File: config.mk
export PLATFORM = asap7
export DESIGN_NAME = div_ctrl
export DESIGN_NICKNAME = d
export VERILOG_FILES = /design/src/rtl/div_ctrl.sv
export SDC_FILE = /design/constraint.sdc
export NUM_CORES = 1
export LEC_CHECK = 0
export BUFFER_PORTS_ARGS = -buffer_cell BUFx4_ASAP7_75t_R
export CAP_MARGIN = 20
export CORE_MARGIN = 2
export CORE_UTILIZATION = 54
export CORNER = TC
export CTS_CLUSTER_DIAMETER = 8
export DETAILED_ROUTE_END_ITERATION = 10
export GPL_ROUTABILITY_DRIVEN = 0
export HOLD_SLACK_MARGIN = 12.0
export PLACE_DENSITY = 0.95
export SETUP_SLACK_MARGIN = 15.0
export SLEW_MARGIN = 5
export SYNTH_ARGS = -nofsm -noshare
export SYNTH_HDL_FRONTEND = slang
export SYNTH_SLANG_ARGS = --single-unit
File: constraint.sdc
# times in ps, capacitances in fF
create_clock -name clk -period 420 [get_ports clk]
set_input_delay 126 -clock clk [delete_from_list [all_inputs] [get_ports clk]]
set_output_delay 126 -clock clk [all_outputs]
set_load 1 [all_outputs]
File: src/rtl/div_ctrl.sv
// div_ctrl: EX-stage sequencer for the iterative 32-bit MIPS DIV/DIVU divider.
// Latches the operands on acceptance, runs the divider start/annul handshake,
// stalls the pipeline while a divide is in flight, writes HI/LO on completion,
// and aborts through a drain phase on flush or watchdog timeout.
//
// Divider handshake: div_start_o is held high for the whole RUN phase, and the
// operands stay frozen on div_op*_o while it is high. The divider raises
// div_ready_i with a valid div_result_i and keeps it high for as long as
// div_start_o stays high. It drops ready once div_start_o falls. A
// div_annul_o pulse (with div_start_o low) kills the operation in progress.
module div_ctrl #(
  parameter int TIMEOUT_CYCLES = 40,
  parameter int TMO_W          = 6,
  parameter int DRAIN_CYCLES   = 2
) (
  input  logic        clk,
  input  logic        rst_n,
  input  logic        ex_div_req_i,
  input  logic        ex_div_signed_i,
  input  logic [31:0] ex_op1_i,
  input  logic [31:0] ex_op2_i,
  input  logic        flush_i,
  output logic        stall_req_o,
  output logic        hilo_we_o,
  output logic [31:0] hi_o,
  output logic [31:0] lo_o,
  output logic        err_o,
  output logic        div_signed_o,
  output logic [31:0] div_op1_o,
  output logic [31:0] div_op2_o,
  output logic        div_start_o,
  output logic        div_annul_o,
  input  logic [63:0] div_result_i,
  input  logic        div_ready_i
);

  typedef enum logic [1:0] {
    S_IDLE  = 2'd0,
    S_RUN   = 2'd1,
    S_DONE  = 2'd2,
    S_DRAIN = 2'd3
  } state_t;

  // Drain counter counts 0 .. DRAIN_CYCLES-1; at least one bit wide.
  localparam int DRN_W = (DRAIN_CYCLES < 2) ? 1 : $clog2(DRAIN_CYCLES);
  localparam logic [DRN_W-1:0] DRN_LAST =
    DRN_W'((DRAIN_CYCLES > 0) ? (DRAIN_CYCLES - 1) : 0);
  localparam logic [TMO_W-1:0] TMO_LAST = TMO_W'(TIMEOUT_CYCLES - 1);

  state_t             state_q, state_d;
  logic [TMO_W-1:0]   tmo_cnt_q, tmo_cnt_d;
  logic [DRN_W-1:0]   drn_cnt_q, drn_cnt_d;
  logic               div_signed_q, div_signed_d;
  logic [31:0]        div_op1_q, div_op1_d;
  logic [31:0]        div_op2_q, div_op2_d;
  logic [31:0]        hi_q, hi_d;
  logic [31:0]        lo_q, lo_d;
  logic               hilo_we_q, hilo_we_d;
  logic               err_q, err_d;
  logic               stall_c;
  logic               start_c;
  logic               annul_c;

  // State and datapath registers; everything returns to zero on reset.
  always_ff @(posedge clk or negedge rst_n) begin
    if (!rst_n) begin
      state_q      <= S_IDLE;
      tmo_cnt_q    <= '0;
      drn_cnt_q    <= '0;
      div_signed_q <= 1'b0;
      div_op1_q    <= '0;
      div_op2_q    <= '0;
      hi_q         <= '0;
      lo_q         <= '0;
      hilo_we_q    <= 1'b0;
      err_q        <= 1'b0;
    end else begin
      state_q      <= state_d;
      tmo_cnt_q    <= tmo_cnt_d;
      drn_cnt_q    <= drn_cnt_d;
      div_signed_q <= div_signed_d;
      div_op1_q    <= div_op1_d;
      div_op2_q    <= div_op2_d;
      hi_q         <= hi_d;
      lo_q         <= lo_d;
      hilo_we_q    <= hilo_we_d;
      err_q        <= err_d;
    end
  end

  // Next-state, counters and combinational handshake/stall outputs.
  always_comb begin
    state_d      = state_q;
    tmo_cnt_d    = tmo_cnt_q;
    drn_cnt_d    = drn_cnt_q;
    div_signed_d = div_signed_q;
    div_op1_d    = div_op1_q;
    div_op2_d    = div_op2_q;
    hi_d         = hi_q;
    lo_d         = lo_q;
    hilo_we_d    = 1'b0;
    err_d        = 1'b0;
    stall_c      = 1'b0;
    start_c      = 1'b0;
    annul_c      = 1'b0;

    case (state_q)
      S_IDLE: begin
        // Flush wins over a request arriving in the same cycle.
        if (ex_div_req_i && !flush_i) begin
          div_signed_d = ex_div_signed_i;
          div_op1_d    = ex_op1_i;
          div_op2_d    = ex_op2_i;
          tmo_cnt_d    = '0;
          stall_c      = 1'b1;
          state_d      = S_RUN;
        end
      end

      S_RUN: begin
        start_c   = 1'b1;
        stall_c   = 1'b1;
        tmo_cnt_d = tmo_cnt_q + 1'b1;
        if (flush_i) begin
          start_c   = 1'b0;
          annul_c   = 1'b1;
          stall_c   = 1'b0;
          drn_cnt_d = '0;
          state_d   = S_DRAIN;
        end else if (div_ready_i) begin
          // Release EX in the ready cycle; the write strobe follows next cycle.
          stall_c   = 1'b0;
          hi_d      = div_result_i[63:32];
          lo_d      = div_result_i[31:0];
          hilo_we_d = 1'b1;
          state_d   = S_DONE;
        end else if (tmo_cnt_q == TMO_LAST) begin
          start_c   = 1'b0;
          annul_c   = 1'b1;
          stall_c   = 1'b0;
          err_d     = 1'b1;
          drn_cnt_d = '0;
          state_d   = S_DRAIN;
        end
      end

      S_DONE: begin
        // A new request waits here until the divider has dropped ready.
        stall_c = ex_div_req_i;
        if (!div_ready_i) begin
          state_d = S_IDLE;
        end
      end

      S_DRAIN: begin
        // Minimum dwell covers an abort landing in the divider's end states.
        stall_c = ex_div_req_i && !flush_i;
        if (drn_cnt_q != DRN_LAST) begin
          drn_cnt_d = drn_cnt_q + 1'b1;
        end else if (!div_ready_i) begin
          state_d = S_IDLE;
        end
      end

      default: begin
        state_d = S_IDLE;
      end
    endcase
  end

  // Stall is forced low while reset is asserted, whatever EX presents.
  assign stall_req_o  = rst_n & stall_c;
  assign div_start_o  = start_c;
  assign div_annul_o  = annul_c;
  assign hilo_we_o    = hilo_we_q;
  assign err_o        = err_q;
  assign hi_o         = hi_q;
  assign lo_o         = lo_q;
  assign div_signed_o = div_signed_q;
  assign div_op1_o    = div_op1_q;
  assign div_op2_o    = div_op2_q;

endmodule

## Word level (Yosys, flattened, before mapping)

Cells that the tools add are included.
W data, S select, Z words.

| word-level totals | value |
|---|---|
| register bits after elaboration | 140 |
| bits of input ports | 134 |
| word-level logic and storage cells | 64 |
| output and inout port bits | 134 |

| operators by class | value |
|---|---|
| reduce and logical (&&, ||, !) cells | 10 |
| equal/unequal tests | 9 |
| bitwise logic cells | 2 |
| add/sub/neg operators | 2 |
| muxes and demuxes | 31 |

Operators with widths:

| operator | count |
|---|---|
| $mux W1 | 20 |
| $mux W2 | 6 |
| $pmux W6 S2 | 1 |
| $reduce_and A3 Y1 | 3 |
| $pmux W2 S4 | 1 |
| $add A6 B1 Y6 const B | 1 |
| $eq A6 B6 Y1 const B | 1 |
| $mux W6 | 1 |
| $ne A3 B3 Y1 const B | 2 |
| $eq A2 B2 Y1 const B | 2 |
| $ne A2 B2 Y1 const B | 2 |
| $ne A4 B4 Y1 const B | 1 |
| $pmux W1 S4 | 1 |
| $reduce_and A2 Y1 | 2 |
| $reduce_bool A2 Y1 | 2 |
| $eq A2 B1 Y1 const B | 1 |
| $logic_not A2 Y1 | 1 |
| $pmux W1 S2 | 1 |
| $add A1 B1 Y1 const B | 1 |
| $and A1 B1 Y1 | 1 |
| $logic_and A1 B1 Y1 | 1 |
| $logic_not A1 Y1 | 1 |
| $not A1 Y1 | 1 |

## Longest topological paths before layout

Gate-level depths: netlist of run 1.

| logic depth | value |
|---|---|
| depth in word-level cells | 6 |
| depth in mapped cells | 6 |
| gate-level depth less buffers | 4 |

## Worst setup path after synthesis of run 1

No wires, ideal clock.

| path | value |
|---|---|
| path type | input -> output |
| from | input port flush_i |
| to | output port stall_req_o |
| required time | 294.0 ps |
| stages | 4 |
| path buffers | 0 |
| path slack | 70.2 ps |
| arrival time | 223.8 ps |
| cells stage by stage | INVx1 > AND3x1 > AO32x1 > AND3x1 |

| on the way | value |
|---|---|
| longest elaborated chain between the ends | 5 |
| elaborated cells on any way between the ends | 6 |
| those cells by class | 3 x mux; 1 x bitwise; 2 x reduce/logical |

RTL lines:

| what | RTL line | text |
|---|---|---|
| start: declaration | 22 | `input logic flush_i,` |
| $logic_not A1 Y1 | 110, 157 |  |
| $logic_and A1 B1 Y1 | 110, 157 |  |
| $mux W1 | 110 | `if (ex_div_req_i && !flush_i) begin` |
| $pmux W1 S4 * | 107 | `case (state_q)` |
| $and A1 B1 Y1 * | 172 | `assign stall_req_o = rst_n & stall_c;` |
| end: declaration | 23 | `output logic stall_req_o,` |

Mark *: on every way between the ends. The rest lies on a longest branch, timed or not.

## Worst setup path in the final report of run 1

| path | value |
|---|---|
| from | register tmo_cnt_q[0] |
| to | output port stall_req_o |

| on the way | value |
|---|---|
| longest elaborated chain between the ends | 6 |

RTL lines:

| what | RTL line | text |
|---|---|---|
| start: declaration | 51 | `logic [TMO_W-1:0] tmo_cnt_q, tmo_cnt_d;` |
| start signal: assignment | 79 | `tmo_cnt_q <= tmo_cnt_d;` |
| $eq A6 B6 Y1 | 137 | `end else if (tmo_cnt_q == TMO_LAST) begin` |
| $mux W1 | 137 |  |
| $mux W1 | 130 | `end else if (div_ready_i) begin` |
| $mux W1 | 124 | `if (flush_i) begin` |
| $pmux W1 S4 | 107 |  |
| $and A1 B1 Y1 | 172 |  |

Every way passes these cells.

==> impl_results.md, run 1 <==
- Post-route DRC: 0
- Fraction of layout instances using a drive strength above 1: approximately 44%
- Sequential share of the synthesized area: slightly below 60%
- Post-synthesis cell type count: 26
- Worst min path class: reg -> reg
- CTS Sinks: 140
- Crit path from: tmo_cnt_q[0]
- Final Hold Vio Count: 0
- Slew Viols, Final: 0
- Worst clock skew: about 5 ps
- Setup crit end kind: output port
- Setup ws final: -14.3 ps
- Die area: 284 um2
- FP Rows: 46
- Yosys Warn Count: 1
- Largest net degree at the start of global routing: about 140
- Area leader, netlist: DFFASRHQNx1
- Inserted Clock Buffers: 17
- Critical path fanouts, max: 5
- Worst-path cell chain: OR3x1 -> OR3x1 -> AO32x1 -> AND3x1 -> BUFx4f
- Yosys reg bits: 140
- Die Span X: 16.8 um
- # setup viols final: 3
- Fill cell count: about 620
- Non-filler cells, final: between 1000 and 1500
- Top area cells in the synthesized netlist: DFFASRHQNx1, AO21x1, AND2x2
- Peak VDD IR: approximately 4.6 mV
- Most frequent CP cell: OR3x1
- Routed WL: roughly 2500 um
- Failing checks: setup timing
- CP Launch Type: flip-flop
- Placed cell count: approximately 1100
- First-pass GRT wire length: about 3800 um
- # hold bufs at CTS: 0
- Ys flop type: DFFASRHQNx1
- Gate Count Post-Synth: around 610
- FF-to-FF Start: state_q[1]
- Total chip power: roughly 2.0 mW
- Synth-to-layout area growth: 45.9%
- Post-Place Cell Area: between 100 and 150 um2
- P_leak: 100 nW
- Max Cap Viol: 0
- Pre-Repair DR Iteration Count: 4
- Clock Path Buffers: 2
- Slew HR: between 10% and 20%
- Drt wl/cell: approximately 2.2 um
- Delay-heaviest family, CP: simple AND/OR/NAND/NOR gates
- Setup_tns: -29.3 ps
- Vias per cell: roughly 6.2
- H-tree depth: 4
- Reg clk slew, reported paths: around 15 ps
- Dpl hpwl: between 1500 and 2000 um
- Critical path type: reg -> out
- Clock latency on the worst-skew pair: 83 ps
- Final nets: 1161
- Final ANT Viol Nets: 0
- 1st-iter DRT viols: approximately 350
- Outcome: finished with violations
- Post-route cell area: between 100 and 150 um2
- Area fraction of the dominant cell type after synthesis: 59.6%
- Crit share post-route: 103%
- Hold_sp: drn_cnt_q
- Total gr overflow: 0
- Clock root cell: BUFx4
- Power per Cell Area: 15600 nW/um2
- FMAX: between 2 and 2.5 GHz
- Via count: around 7000
- Starting Density: about 56%
- Crit-path max cell delay: 78 ps
- Num ports: 268
- Core footprint: ~160 um2
- Slowest stage cell, crit path: DFFASRHQNx1
- Worst Path Arrival: just over 300 ps
- Avg Inst Size Synth: 0.145 um2
- Gr usage total: 10.7%
- Area of the mapped netlist: just under 90 um2
- Die height: around 17 um
- PortBufs: between 200 and 300
- Tightest Pin Transition: around 270 ps
- Diodes inserted: 0
- Crit path buffers/inverters: 1
- RSZ-0062 raised after global routing: true
- Hold Slack: about 63 ps
- Final min period: roughly 430 ps
- CTS tree: done
- WP data required: 294 ps
- Vias in the first global route: roughly 6800
- Async SR Flop Fraction: 100%
-- path summary, 6_finish.rpt --
path / slack (ps) / endpoint / cells past startpoint
max: -14 / stall_req_o / 5
min: 63 / drn_cnt_q / 1
max reg2reg: 102 / lo_o[27] / 6
min reg2reg: 63 / drn_cnt_q / 1
max in group asynchronous: 249 / div_op1_o[8] / 2
min in group asynchronous: 73 / lo_o[19] / 2
-- power by group --
part | total, mW | switching, mW | internal (mW)
Sequential | 0.695 | 0.0612 | 0.634
Clock | 0.398 | 0.157 | 0.241
Combinational | 0.927 | 0.377 | 0.550
Total | 2.02 | 0.595 | 1.43
-- synth_stat cells (3+ instances only) --
cell,number
INVx1,141
DFFASRHQNx1,140
AO21x1,129
AND2x2,128
BUFx3,15
BUFx2,12
AND3x1,5
OR3x1,5
NAND2x1,4
OA211x2,4
OAI22x1,4
OR4x1,4
AOI21x1,3
OA21x2,3
OAI21x1,3
-- layout make-up --
cell class	count	area, um2	area share, %
timing repair buffer	286	29.3	22.5
tie	140	6.12	4.72
inverter	142	6.25	4.82
tap	92	2.68	2.07
sequential	140	53.1	40.9
multi-input combinational	300	27.1	20.8
clock inverter	7	0.569	0.438
clock buffer	25	4.81	3.71
-- kinds of logic after synthesis --
kind of cell           synth area share (%)
AND/OR/NAND/NOR                        15.1
other                                0.0491
AO/OA/AOI/OAI                          15.3
flip-flops                             59.6
buffers and inverters                  9.93
-- registers in the layout (all words and copies together), names as in the netlist --
| name | flops |
|---|---|
| div_op1_o | 32 |
| div_op2_o | 32 |
| div_signed_o | 1 |
| drn_cnt_q | 1 |
| err_o | 1 |
| hi_o | 32 |
| hilo_we_o | 1 |
| lo_o | 32 |
| state_q | 2 |
| tmo_cnt_q | 6 |
-- repair_timing --
item                       4_1_cts  5_1_grt
setup endpoints to repair        3        3
setup buffers                    4        3
pin swaps                        6        1
gates resized for setup          4        0
-- per-stage QoR --
stage / utilization (%) / setup WS, ps
6_report: 82.0 / -14.3
3_3_place_gp: 78.2 / 15.8
3_5_place_dp: 78.2 / 13.4
5_1_grt: 82.0 / -23.1
2_1_floorplan: - / 70.2
4_1_cts: 81.8 / -13.0
-- layout by cell type (no fill, tap or decap) --
master and instances:
BUFx4 265, INVx1 140, DFFASRHQNx1 140, TIEHIx1 140, AO21x1 129, AND2x2 128
BUFx10 22, BUFx3 15, INVx3 5, AND3x1 5, OR3x1 5, OR4x1 4
NAND2x1 4, OA211x2 4, OAI22x1 4, BUFx6f 4, AOI21x1 3, OA21x2 3
OAI21x1 3, OR2x2 2, INVx4 2, BUFx8 2, BUFx4f 2, INVx2 1
AO22x1 1, AO32x1 1, AND4x1 1, NOR2x1 1, NAND3x1 1, OR5x1 1
INVx5 1, BUFx2 1
-- routing by layer --
metal / global-route usage (%) / vias to the layer above / wire length, um
M7: 0 / - / 0
M6: 0 / 0 / 0
M5: 6.05 / 0 / 243
M4: 6.98 / 187 / 406
M3: 20.2 / 673 / 1130
M2: 19.6 / 3615 / 720
M1: - / 2548 / -
Note: power is estimated with default switching activity, not from simulation.
==> inputs of run 2 (changes only) <==
--- a/config.mk
+++ b/config.mk
@@ -15,6 +15,7 @@
 export GPL_ROUTABILITY_DRIVEN = 0
 export HOLD_SLACK_MARGIN = 12.0
 export PLACE_DENSITY = 0.95
+export REMOVE_ABC_BUFFERS = 1
 export SETUP_SLACK_MARGIN = 15.0
 export SLEW_MARGIN = 5
 export SYNTH_ARGS = -nofsm -noshare
==> impl_results.md, run 2 (synthesis gave the netlist of run 1 again) <==
- Crit path buffers/inverters: 1
- Largest net degree at the start of global routing: between 100 and 150
- Num ports: between 200 and 300
- Synth-to-layout area growth: 45.6%
- Die Span X: about 17 um
- Most frequent CP cell: OR3x1
- Setup_tns: 0 ps
- Post-route cell area: 130 um2
- RSZ-0062 raised after global routing: true
- M3 routed WL: ~960 um
- Delay-heaviest family, CP: simple AND/OR/NAND/NOR gates
- Dpl hpwl: ~1900 um
- R2r endpoint: hi_o[14]
- Drt wl/cell: between 2 and 2.5 um
- Clock root cell: BUFx4
- 1st-iter DRT viols: 198
- Max Cap Viol: 0
- M4 Wirelength: ~570 um
- Reg clk slew, reported paths: roughly 15 ps
- Final nets: around 1200
- Commonest non-fill, non-tap cell in the layout: BUFx4
- Starting Density: 56.2%
- Critical path type: reg -> out
- Via count: 7030
- # hold bufs at CTS: 0
- Crit-path max cell delay: roughly 70 ps
- Worst min path class: in -> async
- Total gr overflow: 0
- Vias per cell: ~6.2
- FF-to-FF Start: state_q[0]
- H-tree depth: 4
- Outcome: finished with violations
- Slew HR: -23.0%
- Diodes inserted: 0
- First-pass GRT wire length: 3630 um
- CTS Sinks: 140
- Worst clock skew: between 5 and 6 ps
- Wl on M2: about 740 um
- Pre-Repair DR Iteration Count: 3
- Reg-to-reg slack, setup: 118 ps
- FF/Latch Area: 53.1 um2
- Setup crit end kind: output port
- Fill cell count: just over 600
- Die area: 284 um2
- Most frequent cells in the layout: BUFx4, INVx1, DFFASRHQNx1, TIEHIx1, AO21x1
- Clock Path Buffers: 2
- CP Launch Type: flip-flop
- Power per Cell Area: around 15000 nW/um2
- Final ANT Viol Nets: 0
- Routed WL: between 2000 and 2500 um
- Crit share post-route: 99.7%
- PortBufs: between 200 and 300
- Fraction of layout instances using a drive strength above 1: a little over two fifths
- Core footprint: between 150 and 200 um2
- Final Hold Vio Count: 0
- Gr usage total: a little over 10%
- # setup viols final: 0
- CTS tree: done
- Tightest Pin Transition: a little under 400 ps
- FP Rows: between 40 and 50
- Clock latency on the worst-skew pair: just over 80 ps
- Vias in the first global route: between 6000 and 7000
- Worst-path cell chain: OR3x1 -> OR3x1 -> AO32x1 -> AND3x1 -> BUFx4f
- Peak VDD IR: ~4.5 mV
- FMAX: 2.39 GHz
- Worst Path Arrival: ~290 ps
- Slew Viols, Final: 66
- Multi-input logic area: approximately 27 um2
- Final min period: between 400 and 500 ps
- Slowest stage cell, crit path: DFFASRHQNx1
- Die height: between 15 and 20 um
- WP data required: 294 ps
- Post-Place Cell Area: about 120 um2
- Inserted Clock Buffers: 17
- Post-route DRC: 0
- Failing checks: slew limit
- P_leak: 100 nW
- Critical path fanouts, max: 4
- Reg2reg path depth: 5
[run 2: cell count changes in the layout (fill, tap and decap cells not counted), sizes merged]
cell and delta:
INV +1
[run 2: per-stage QoR]
step / hold slack (ps) / std cells / total power [mW] / util, % / worst slack [ps]
after floorplan: 59.8 / 722 / 1.19 / - / -179
after global placement: 63.8 / 1094 / 1.60 / 78.2 / 24.5
after detailed placement: 62.6 / 1094 / 1.62 / 78.2 / 24.1
after CTS: 63.2 / 1130 / 2.00 / 81.7 / -6.53
after global routing: 65.0 / 1133 / 2.06 / 81.9 / -9.75
final: 62.6 / 1133 / 1.99 / 81.9 / 1.19
[run 2: per-layer routing]
layer	vias up	GRT usage (%)
M7	-	0
M6	0	0
M1	2552	-
M3	686	17.0
M5	4	4.69
M2	3662	20.0
M4	126	9.82
[run 2: area by class of cell]
cell class,instances,share of cell area [%]
Tie cell,140,4.73
Sequential cell,140,41.0
Clock inverter,8,0.551
Tap cell,92,2.07
Clock buffer,22,3.18
Inverter,142,4.83
Multi-Input combinational cell,300,20.9
Timing Repair Buffer,289,22.8
[run 2: worst max path at each step]
stage,start,end,cells past startpoint
final,tmo_cnt_q[2],stall_req_o,5
after global routing,tmo_cnt_q[2],stall_req_o,5
after CTS,tmo_cnt_q[2],stall_req_o,5
after detailed placement,flush_i,stall_req_o,7
after global placement,flush_i,stall_req_o,7
after floorplan,div_ready_i,hi_o[0],4
[run 2: worst reg2reg max path, stage by stage, from the launching register on]
cell,delay (ps)
DFFASRHQNx1,70
BUFx3,35
OR4x1,48
BUFx3,47
AND2x2,70
AO21x1,23
[run 2: where the power goes]
part           internal, mW  switching, mW
clock network         0.210          0.155
registers             0.635         0.0574
logic                 0.553          0.379
[run 2: what timing repair did]
item | 4_1_cts | 5_1_grt
resized for setup | 4 | 0
setup buffers | 6 | 3
pin swaps | 5 | 3
endpoints found under the setup margin | 3 | 3
hold endpoints to repair | 0 | 0
